$ cat config.mk
export PLATFORM = ihp-sg13g2
export DESIGN_NAME = fifo_rd_downsizer_flat
export DESIGN_NICKNAME = d
export VERILOG_FILES = /design/src/rtl/fifo_rd_downsizer_if.sv /design/src/rtl/fifo_rd_downsizer.sv /design/src/flat_wrapper.sv
export SDC_FILE = /design/constraint.sdc
export NUM_CORES = 1
export LEC_CHECK = 0
export ABC_AREA = 1
export BUFFER_PORTS_ARGS = -buffer_cell sg13g2_buf_2
export CORE_MARGIN = 20
export CORE_UTILIZATION = 35
export CTS_CLUSTER_SIZE = 5
export DETAILED_ROUTE_END_ITERATION = 8
export SETUP_SLACK_MARGIN = 0.1
export SLEW_MARGIN = 30
export SYNTH_ARGS = -nofsm -noshare
export SYNTH_HDL_FRONTEND = slang
export SYNTH_SLANG_ARGS = --single-unit
$ cat constraint.sdc
create_clock -name rd_clk -period 2.1 [get_ports rd_clk]
set_input_delay 0.42 -clock rd_clk [delete_from_list [all_inputs] [get_ports rd_clk]]
set_output_delay 0.42 -clock rd_clk [all_outputs]
set_load 0.05 [all_outputs]
$ cat src/rtl/fifo_rd_downsizer_if.sv
// Handshake bundle between the FIFO read port (wide side) and the narrow slice sink.
// The slave modport is the downsizer's view; master is the surrounding environment's view.
interface fifo_rd_downsizer_if #(
    parameter int IN_WIDTH  = 32,
    parameter int OUT_WIDTH = 8,
    parameter int CNT_WIDTH = 2
);
    logic                 in_valid;
    logic                 in_ready;
    logic [IN_WIDTH-1:0]  in_data;
    logic                 out_valid;
    logic                 out_ready;
    logic [OUT_WIDTH-1:0] out_data;
    logic                 out_last;
    logic [CNT_WIDTH-1:0] slice_idx;

    modport slave (
        input  in_valid,
        input  in_data,
        input  out_ready,
        output in_ready,
        output out_valid,
        output out_data,
        output out_last,
        output slice_idx
    );

    modport master (
        output in_valid,
        output in_data,
        output out_ready,
        input  in_ready,
        input  out_valid,
        input  out_data,
        input  out_last,
        input  slice_idx
    );
endinterface

$ cat src/rtl/fifo_rd_downsizer.sv
// Read-side width converter: splits each wide FIFO word into RATIO narrow slices,
// one slice per clock, reloading on the last slice so consecutive words stream without bubbles.
module fifo_rd_downsizer #(
    parameter int IN_WIDTH  = 32,
    parameter int OUT_WIDTH = 8,
    parameter int RATIO     = IN_WIDTH / OUT_WIDTH,
    parameter int CNT_WIDTH = 2,
    parameter bit LSB_FIRST = 1'b1
) (
    input  logic                  rd_clk,
    input  logic                  rd_rst_n,
    fifo_rd_downsizer_if.slave    bus
);

    localparam logic [CNT_WIDTH-1:0] LAST_IDX = CNT_WIDTH'(RATIO - 1);

    typedef enum logic {
        EMPTY = 1'b0,
        HOLD  = 1'b1
    } state_t;

    state_t               state_q, state_d;
    logic [IN_WIDTH-1:0]  word_q, word_d;
    logic [CNT_WIDTH-1:0] slice_idx_q, slice_idx_d;

    logic                 out_valid;
    logic                 out_last;
    logic                 in_ready;
    logic                 in_fire;
    logic                 out_fire;
    logic [CNT_WIDTH-1:0] sel;
    logic [OUT_WIDTH-1:0] slices [RATIO];

    always_ff @(posedge rd_clk or negedge rd_rst_n) begin
        if (!rd_rst_n) begin
            state_q     <= EMPTY;
            word_q      <= '0;
            slice_idx_q <= '0;
        end else begin
            state_q     <= state_d;
            word_q      <= word_d;
            slice_idx_q <= slice_idx_d;
        end
    end

    // A new word may enter only when nothing is held or the held word's last slice leaves now.
    always_comb begin
        state_d     = state_q;
        word_d      = word_q;
        slice_idx_d = slice_idx_q;

        out_valid = (state_q == HOLD);
        out_last  = out_valid && (slice_idx_q == LAST_IDX);
        in_ready  = !out_valid || (bus.out_ready && out_last);
        in_fire   = bus.in_valid && in_ready;
        out_fire  = out_valid && bus.out_ready;

        case (state_q)
            EMPTY: begin
                if (in_fire) begin
                    word_d      = bus.in_data;
                    slice_idx_d = '0;
                    state_d     = HOLD;
                end
            end
            HOLD: begin
                if (out_fire) begin
                    if (!out_last) begin
                        slice_idx_d = slice_idx_q + 1'b1;
                    end else if (in_fire) begin
                        word_d      = bus.in_data;
                        slice_idx_d = '0;
                    end else begin
                        slice_idx_d = '0;
                        state_d     = EMPTY;
                    end
                end
            end
            default: begin
                state_d     = EMPTY;
                slice_idx_d = '0;
            end
        endcase
    end

    // Emission order is fixed at elaboration; the slice index always counts 0..RATIO-1.
    always_comb begin
        for (int i = 0; i < RATIO; i++) begin
            slices[i] = word_q[i*OUT_WIDTH +: OUT_WIDTH];
        end
        if (LSB_FIRST) begin
            sel = slice_idx_q;
        end else begin
            sel = LAST_IDX - slice_idx_q;
        end
    end

    assign bus.in_ready  = in_ready;
    assign bus.out_valid = out_valid;
    assign bus.out_last  = out_last;
    assign bus.slice_idx = slice_idx_q;
    assign bus.out_data  = slices[sel];

endmodule

$ cat src/flat_wrapper.sv
// flat-port wrapper written by rule: the top's interface ports become plain ports
module fifo_rd_downsizer_flat 
#(
    parameter int IN_WIDTH  = 32,
    parameter int OUT_WIDTH = 8,
    parameter int RATIO     = IN_WIDTH / OUT_WIDTH,
    parameter int CNT_WIDTH = 2,
    parameter bit LSB_FIRST = 1'b1
)
  (rd_clk, rd_rst_n, bus_in_valid, bus_in_data, bus_out_ready, bus_in_ready, bus_out_valid, bus_out_data, bus_out_last, bus_slice_idx);
  fifo_rd_downsizer_if #(.IN_WIDTH(IN_WIDTH), .OUT_WIDTH(OUT_WIDTH), .CNT_WIDTH(CNT_WIDTH)) bus_i ();
  input  logic rd_clk;
  input  logic rd_rst_n;
  input wire logic [$bits(bus_i.in_valid)-1:0] bus_in_valid;
  input wire logic [$bits(bus_i.in_data)-1:0] bus_in_data;
  input wire logic [$bits(bus_i.out_ready)-1:0] bus_out_ready;
  output wire logic [$bits(bus_i.in_ready)-1:0] bus_in_ready;
  output wire logic [$bits(bus_i.out_valid)-1:0] bus_out_valid;
  output wire logic [$bits(bus_i.out_data)-1:0] bus_out_data;
  output wire logic [$bits(bus_i.out_last)-1:0] bus_out_last;
  output wire logic [$bits(bus_i.slice_idx)-1:0] bus_slice_idx;
  assign bus_i.in_valid = bus_in_valid;
  assign bus_i.in_data = bus_in_data;
  assign bus_i.out_ready = bus_out_ready;
  assign bus_in_ready = bus_i.in_ready;
  assign bus_out_valid = bus_i.out_valid;
  assign bus_out_data = bus_i.out_data;
  assign bus_out_last = bus_i.out_last;
  assign bus_slice_idx = bus_i.slice_idx;
  fifo_rd_downsizer #(.IN_WIDTH(IN_WIDTH), .OUT_WIDTH(OUT_WIDTH), .RATIO(RATIO), .CNT_WIDTH(CNT_WIDTH), .LSB_FIRST(LSB_FIRST)) u_core (.rd_clk(rd_clk), .rd_rst_n(rd_rst_n), .bus(bus_i));
endmodule
==> results.md, run 1 <==
* Status: completed
* Sequential area share after synthesis at 53.8%
* Share of layout cells above drive strength 1 at 22.0%
* Clock Path Buffers at 2
* Layout area overhead at 19.9%
* Synthesized cell area at 3190 µm²
* Synth Register Bits at 35
* Yosys warning total at 1
* # DRC at 0
* Depth of the worst hold-timing path at 2
* Post-synth top area cell: dfrbpq_1
* Maximum VDD drop at 9.07 mV
* CP Max Fanout at 8
* Yosys cell types at 15
* Initial detailed-routing violation count at 81
* CP delay by family, top: buffers and inverters
* Antenna violations before repair at 0
* # nets final at 310
* Nature of the critical path endpoint: output pin
* Register-to-Register Path Depth at 8
* Max Clk Rate at 0.602 GHz
* Clock skew at 0.00877 ns
* Skew-Pair Late Insertion Delay at 0.23 ns
* Top-area cell type share of the netlist area at 53.8%
* Tcrit/Tclk final at 79.1%
* Worst Path Required at 1.68 ns
* H-tree depth at 3
* Total CTS buffers at 9
* Design area at 3820 µm²
* Routed Wire Length at 7320 µm
* Lkg Pwr at 0.315 µW
* Syn_area_per_cell at 15.5 µm²
* DRT Pass-1 Iters at 4
* Gate Count Post-Synth at 206
* Tap cells at 0
* Max-fanout violation count at 0
* Total GRT Usage at 5.72%
* # setup viols final at 0
* Worst path buffer plus inverter count at 3
* Die span in y at 135 µm
* Die area at 18400 µm²
* Fin. max-slew vios at 0
* Clock slew at reported path FFs at 0.05 ns
* Number of vias in the routed layout at 1643
* CP Depth at 6
* PortBufs at 48
* Area contributors post-synth: dfrbpq_1, nand2_1, nand4_1, nand2b_1, nand3_1
* Initial Utilization at 37.0%
* Syn_nets at 242
* Critical path startpoint category: register
* DP Area at 3670 µm²
* Die X at 135 µm
* Minimum clock period at 1.66 ns
* Relative slew slack at 90.6%
* Crit path cell chain: buf_1, nand2_2, inv_1, a22oi_1, nand2_1, buf_2
* HPWL Detailed at 5780 µm
* DRT antenna net count at 0
* Filler Cell Count at 554
* Critical-path top delay cell: dfrbpq_1
* First-pass GRT wire length at 10900 µm
* Setup CP Type: reg -> out
* # resized after CTS at 0
* Vias in the first global route at 1687
* Clock sink total at 35
* Total power at 2720 µW
* CTS Hold Buffers Added at 0
* Inst Count DP at 263
* Ant diodes at 0
* RePlAce Congestion at 0.487
* Vias per cell at 5.93
* Power density over the cells at 712 nW/µm²
* Setup tns final at 0 ns
* Clk Tree Root Cell: buf_4
* Post-CTS setup buffers at 0
* Post-Layout Cell Count at 277
* Max Cap Violations at 0
* Hold Path Class: reg -> reg
* GRT Residual Overflow at 0
* Crit-path max cell delay at 0.23 ns
* I/O Pins at 49
* Largest net degree at the start of global routing at 9
* RSZ-0062 raised after global routing: false
* Endpoints failing hold at 0
* TritonCTS clock tree: done
* Row count at 24
* Avg WL per Cell at 26.4 µm
* Least-Margin Pin Slew at 0.235 ns
* Worst Path Arrival at 1.24 ns
* Core area at 8620 µm²
-- worst paths after layout --
check                                                    start                             end  slack, ns
min in group asynchronous                             rd_rst_n  u_core.bus.out_valid$_DFF_PN0_       0.43
min                               u_core.word_q[4]$_DFFE_PN0P_    u_core.word_q[4]$_DFFE_PN0P_       0.29
max in group asynchronous                             rd_rst_n   u_core.word_q[27]$_DFFE_PN0P_       1.15
min reg2reg                       u_core.word_q[4]$_DFFE_PN0P_    u_core.word_q[4]$_DFFE_PN0P_       0.29
max                        u_core.bus.slice_idx[0]$_DFFE_PN0P_                 bus_out_data[2]       0.44
max reg2reg                u_core.bus.slice_idx[0]$_DFFE_PN0P_   u_core.word_q[24]$_DFFE_PN0P_       0.72
-- cells in the mapped netlist --
master / instances
o21ai_1: 2
a22oi_1: 8
nand2b_1: 18
nand2_2: 3
dfrbpq_1: 35
a21oi_1: 1
nor2_2: 1
nand4_1: 32
nand3_1: 10
nand2_1: 76
inv_1: 4
buf_4: 3
buf_1: 11
buf_2: 1
nor2b_1: 1
-- report_power, final --
group / switching (µW) / internal (µW)
clock: 158 / 164
combinational: 657 / 325
sequential: 112 / 1310
total: 927 / 1800
-- layout by cell type, fill, tap and decap left out --
cell,netlist,final
nor2_2,1,1
a21oi_1,1,1
inv_1,4,9
buf_2,1,48
nor2b_1,1,1
nand3_1,10,10
buf_1,11,24
nand2_1,76,76
nand2_2,3,3
dfrbpq_1,35,35
nand4_1,32,32
a22oi_1,8,8
buf_4,3,9
nand2b_1,18,18
o21ai_1,2,2
-- tightest hold or removal path, stage by stage (launching register included) --
cell      delay [ns]
dfrbpq_1        0.18
nand2_1         0.04
nand2_1         0.04
-- cell type report --
| type | instances | area, µm² | area share [%] |
|---|---|---|---|
| multi-input combinational | 152 | 1320 | 34.5 |
| timing repair buffer | 72 | 610 | 15.9 |
| inverter | 4 | 21.8 | 0.569 |
| clock buffer | 9 | 131 | 3.42 |
| sequential | 35 | 1710 | 44.8 |
| clock inverter | 5 | 27.2 | 0.712 |
-- cell families (layout without fill, tap and decap cells) --
family / count (synthesis) / count (layout) / share of synthesized area, %
buffers and inverters: 19 / 90 / 4.84
and+or+nand+nor: 141 / 141 / 37.8
DFF: 35 / 35 / 53.8
AOI/OAI and AO/OA: 11 / 11 / 3.57
-- routing by layer --
metal   GRT usage [%]  routed length, µm  vias up
Metal2           13.9               3820      734
Metal5              0                  0        -
Metal1              -                  -      872
Metal4          0.234                269        0
Metal3           9.30               3230       37
-- state kept, by name, summed over array words and instances, names as in the netlist --
register and count:
u_core.bus.slice_idx 2, u_core.bus.out_valid 1, u_core.word_q 32
-- per-stage QoR --
stage	util (%)	hold slack, ns	setup slack, ns
floorplan	-	0.263	0.687
finish	44.4	0.289	0.439
detailed placement	42.5	0.277	0.693
global placement	42.5	0.275	0.715
global route	44.4	0.299	0.302
CTS	44.4	0.289	0.438
(Power assumes the default switching activity.)
==> inputs of run 2 (changes only) <==
Clock period 2.1 ns to 1.35 ns, I/O delays scaled along.
==> results.md, run 2 (synthesis gave the netlist of run 1 again) <==
* I/O Pins at 49
* Crit-path max cell delay at 0.21 ns
* Largest register by flop count: u_core.word_q
* Initial detailed-routing violation count at 57
* Clock Path Buffers at 2
* Total GRT Usage at 5.65%
* Initial Utilization at 37.0%
* Tap cells at 0
* Skew-Pair Late Insertion Delay at 0.23 ns
* Antenna violations before repair at 0
* PortBufs at 48
* Post-route worst setup slack at 0.152 ns
* Critical path startpoint category: register
* Status: completed
* Setup CP Type: reg -> out
* Post-Layout Cell Count at 290
* H-tree depth at 3
* # setup viols final at 0
* Die X at 135 µm
* Endpoints failing hold at 0
* Max Clk Rate at 0.835 GHz
* First-pass GRT wire length at 11000 µm
* Die area at 18400 µm²
* TritonCTS clock tree: done
* Ant diodes at 0
* Die span in y at 135 µm
* Number of vias in the routed layout at 1628
* Largest net degree at the start of global routing at 9
* Power density over the cells at 1120 nW/µm²
* GRT Residual Overflow at 0
* Clk Tree Root Cell: buf_4
* Setup Slack @ Placement at 0.199 ns
* DRT antenna net count at 0
* Design area at 4120 µm²
* Inst Count DP at 272
* Total CTS buffers at 9
* Row count at 24
* Vias per cell at 5.61
* Final hold slack at 0.208 ns
* Clock slew at reported path FFs at 0.04 ns
* WL Metal2 at 4000 µm
* Max Cap Violations at 0
* Crit path cell chain: inv_2, nor2_2, buf_8, a22oi_1, nand2_2, buf_8
* Storage cell area at 1720 µm²
* Max FFs per register at 32
* Top routing layer used: Metal4
* # DRC at 0
* CP Max Fanout at 8
* Worst Path Arrival at 0.93 ns
* Least-Margin Pin Slew at 0.236 ns
* RePlAce Congestion at 0.500
* RSZ-0062 raised after global routing: true
* Worst r2r src: u_core.bus.slice_idx[0]$_DFFE_PN0P_
* Share of layout cells above drive strength 1 at 28.6%
* HPWL Detailed at 5660 µm
* Relative slew slack at 90.6%
* Maximum VDD drop at 10.2 mV
* Worst Setup SP: u_core.bus.slice_idx[1]$_DFFE_PN0P_
* Flop2flop setup slack at 0.27 ns
* Avg WL per Cell at 24.6 µm
* Minimum clock period at 1.20 ns
* Multi-input logic area at 1350 µm²
* Register-to-Register Path Depth at 6
* Filler Cell Count at 543
* Most common cell type on the critical path: buf_8
* Lkg Pwr at 0.301 µW
* Nature of the critical path endpoint: output pin
* Clock sink total at 35
* Clock skew at 0.00299 ns
* Routed Wire Length at 7140 µm
* DP Area at 3770 µm²
* Most frequent cells in the layout: nand2_1, buf_2, dfrbpq_1
* Setup tns final at 0 ns
* R2r endpoint: u_core.word_q[31]$_DFFE_PN0P_
* Most common cell after layout, fill and taps aside: nand2_1
* Vias in the first global route at 1706
* Core area at 8620 µm²
* Layout area overhead at 29.1%
* Hold Path Class: in -> async
* Max-fanout violation count at 0
* Routed wl Metal4 at 193 µm
* # nets final at 323
* Critical-path top delay cell: dfrbpq_2
* Worst Path Required at 1.08 ns
* Metal3 WL at 2940 µm
* Tcrit/Tclk final at 88.7%
* Fin. max-slew vios at 0
* DRT Pass-1 Iters at 4
[run 2: changes by cell type in the layout (fill, tap and decap cells not counted)]
cell,delta
nand2_1,-8
dfrbpq_1,-2
buf_8,+8
inv_4,+2
dfrbpq_2,+2
nand2_2,+8
buf_2,-3
inv_1,-3
buf_1,+4
buf_4,+4
inv_2,+1
[run 2: metrics by stage]
| stage | total power (µW) | utilization (%) |
|---|---|---|
| global placement | 3780 | 43.8 |
| floorplan | 3300 | - |
| detailed placement | 3810 | 43.8 |
| finish | 4630 | 47.8 |
| global route | 4890 | 47.8 |
| CTS | 4400 | 46.2 |
[run 2: area by class of cell]
cell class                 count  share of cell area, %
clock buffer                   9                   3.17
sequential                    35                   41.7
multi-input combinational    152                   32.8
clock inverter                 5                  0.661
inverter                       4                  0.837
timing repair buffer          85                   20.8
[run 2: worst max-delay path: cells and delay by family (launching register included)]
| kind | cells | cell delay [ns] |
|---|---|---|
| buffers and inverters | 3 | 0.25 |
| flip-flops | 1 | 0.21 |
| AND/OR/NAND/NOR | 2 | 0.13 |
| AO/OA/AOI/OAI | 1 | 0.12 |
[run 2: timing repair]
action | in CTS | in global routing
endpoints found under the setup margin | 8 | 16
gates cloned | 0 | 0
hold endpoints to repair | 0 | 0
setup buffers | 1 | 3
resized for setup | 9 | 18
hold buffers | 0 | 0
pin swaps | 1 | 7
[run 2: worst max-delay path by stage]
stage	endpoint	slack [ns]	cells after the start
floorplan	bus_out_data[0]	0.16	4
global placement	bus_out_data[7]	0.21	5
detailed placement	u_core.word_q[22]$_DFFE_PN0P_	0.20	7
CTS	bus_out_data[7]	0.09	6
global route	bus_out_data[7]	0.09	6
finish	bus_out_data[7]	0.15	6
[run 2: routing by layer]
layer   up-vias  global-route usage, %
Metal1      903                      -
Metal2      686                   15.2
Metal3       39                   8.28
Metal4        0                      0
Metal5        -                      0
[run 2: report_power, final]
| part | internal [µW] | total (µW) | switching (µW) |
|---|---|---|---|
| Combinational | 841 | 1920 | 1080 |
| Sequential | 2040 | 2200 | 166 |
| Clock | 255 | 506 | 250 |
| Total | 3130 | 4630 | 1500 |
==> inputs of run 3 (changes only) <==
Settings changed: ABC_AREA 1 to not set.
==> results.md, run 3 <==
* Status: completed
* Critical-path top delay cell: mux4_1
* Flop pwr share at 50.2%
* Total CTS buffers at 9
* Maximum VDD drop at 15.7 mV
* Worst Setup SP: u_core.bus.slice_idx[0]$_DFFE_PN0P_
* Top cells by count, synth: dfrbpq_1, mux2_1, mux4_1
* Die X at 130 µm
* Lkg Pwr at 0.290 µW
* Hold Startpoint: bus_in_data[19]
* Gate Count Post-Synth at 94
* HPWL Detailed at 4250 µm
* Comb power frac at 38.7%
* Post-synth top area cell: dfrbpq_1
* DRT antenna net count at 0
* Avg WL per Cell at 31.8 µm
* Layout area overhead at 24.4%
* Sw Share at 28.8%
* Max Clk Rate at 0.843 GHz
* Clock skew at 0.00378 ns
* Crit path cell chain: buf_4, mux4_1, buf_2
* WL Metal2 at 2890 µm
* Hold Path Class: in -> reg
* Minimum clock period at 1.19 ns
* Die span in y at 130 µm
* Max FFs per register at 32
* GRT Residual Overflow at 0
* Clk pwr share at 11.1%
* Most frequent cells in the layout: buf_2, dfrbpq_1, mux2_1
* CP Max Fanout at 4
* Max-fanout violation count at 0
* Total GRT Usage at 4.55%
* Setup CP Type: reg -> out
* TritonCTS clock tree: done
* Routed Wire Length at 5290 µm
* Fin. max-slew vios at 0
* # resized after CTS at 5
* Filler Cell Count at 447
* Net Switching at 1320 µW
* Max Cap Violations at 0
* Die area at 16800 µm²
* Metal3 WL at 2390 µm
* Tcrit/Tclk final at 87.9%
* Yosys warning total at 1
* Ant diodes at 0
* Clock slew at reported path FFs at 0.04 ns
* First-pass GRT wire length at 8120 µm
* Clock Path Buffers at 2
* Design area at 3510 µm²
* Nature of the critical path endpoint: output pin
* Row count at 23
* Setup tns final at 0 ns
* Clk Tree Root Cell: buf_4
* Initial Utilization at 36.3%
* CP delay by family, top: buffers and inverters
* Number of vias in the routed layout at 994
* Synth Register Bits at 35
* Largest register by flop count: u_core.word_q
* Worst r2r src: u_core.bus.slice_idx[1]$_DFFE_PN0P_
* Endpoints failing hold at 0
* Share of layout cells above drive strength 1 at 44.0%
* PortBufs at 48
* Clock sink total at 35
* Relative slew slack at 95.1%
* Core area at 7760 µm²
* Top FF cell, synth: dfrbpq_1
* Synthesized cell area at 2820 µm²
* RePlAce Congestion at 0.554
* Top-area cell type share of the netlist area at 60.8%
* Largest net degree at the start of global routing at 9
* Internal power at 3250 µW
* Least-Margin Pin Slew at 0.123 ns
* I/O Pins at 49
* # nets final at 199
* DRT Pass-1 Iters at 3
* Power density over the cells at 1300 nW/µm²
* # DRC at 0
* Top-count cell post-synth: dfrbpq_1
* Sequential area share after synthesis at 60.8%
* Worst Path Required at 1.08 ns
* H-tree depth at 3
* Syn_area_per_cell at 30.0 µm²
* Worst path buffer plus inverter count at 2
* Yosys cell types at 14
* Syn_nets at 130
* RSZ-0062 raised after global routing: false
* Vias per cell at 5.99
* CTS Hold Buffers Added at 0
* DP Area at 3300 µm²
* Vias in the first global route at 1175
* Tap cells at 0
* Most common cell after layout, fill and taps aside: buf_2
* Routed wl Metal4 at 1 µm
* Crit-path max cell delay at 0.22 ns
* Critical path startpoint category: register
* Area contributors post-synth: dfrbpq_1, mux2_1, mux4_1, buf_8, nand3_1
* Post-CTS setup buffers at 0
* Skew-Pair Late Insertion Delay at 0.22 ns
* Worst Path Arrival at 0.92 ns
* Antenna violations before repair at 0
* Initial detailed-routing violation count at 24
* # setup viols final at 0
## run 3: cell count changes after synthesis, moves of 2 or more
cell      change
a22oi_1       -8
buf_8         +3
nand3_1       -7
nand2_1      -73
nand2b_1     -18
nand2_2       -3
nand4_1      -32
buf_4         -3
mux2_1       +32
buf_1        -10
mux4_1        +8
inv_1         -2
## run 3: final timing paths
path | endpoint | slack, ns | depth (start not counted)
setup / recovery | bus_out_data[7] | 0.16 | 3
hold / removal | u_core.word_q[19]$_DFFE_PN0P_ | 0.23 | 2
setup reg to reg | u_core.word_q[29]$_DFFE_PN0P_ | 0.27 | 5
hold reg to reg | u_core.word_q[4]$_DFFE_PN0P_ | 0.32 | 1
max in group asynchronous | u_core.bus.out_valid$_DFF_PN0_ | 0.73 | 3
min in group asynchronous | u_core.word_q[1]$_DFFE_PN0P_ | 0.25 | 1
## run 3: cells by family after synthesis
logic type | synth area share, %
and+or+nand+nor | 2.19
DFF | 60.8
AOI/OAI and AO/OA | 1.16
buffers and inverters | 3.47
muxes | 31.4
xor gates and xnor gates | 1.03
## run 3: layout make-up
| cell class | count | area, µm² | area share [%] |
|---|---|---|---|
| Clock buffer | 9 | 131 | 3.72 |
| Timing Repair Buffer | 63 | 615 | 17.5 |
| Inverter | 2 | 10.9 | 0.310 |
| Clock inverter | 5 | 27.2 | 0.775 |
| Sequential cell | 35 | 1720 | 48.9 |
| Multi-Input combinational cell | 52 | 1010 | 28.7 |
## run 3: power groups by stage
| stage | clock, µW | sequential, µW | combinational (µW) |
|---|---|---|---|
| after global routing | 555 | 2340 | 1870 |
| after detailed placement | 0 | 2310 | 1710 |
| after CTS | 514 | 2300 | 1740 |
| after floorplan | 0 | 2290 | 1270 |
| after global placement | 0 | 2290 | 1690 |
| final | 506 | 2290 | 1770 |
## run 3: through the flow
stage	instances	total power (µW)	util (%)	worst slack (ns)	hold slack, ns
floorplan	94	3560	-	0.123	0.299
global placement	152	3980	42.5	0.192	0.309
detailed placement	152	4020	42.5	0.165	0.310
CTS	166	4550	44.8	0.0691	0.226
global route	166	4760	45.2	0.112	0.217
finish	166	4570	45.2	0.163	0.234
## run 3: metal layers
metal	GRT usage, %	share of wire, %
Metal5	0	0
Metal2	11.6	55
Metal3	7.18	45
Metal4	0	0.019
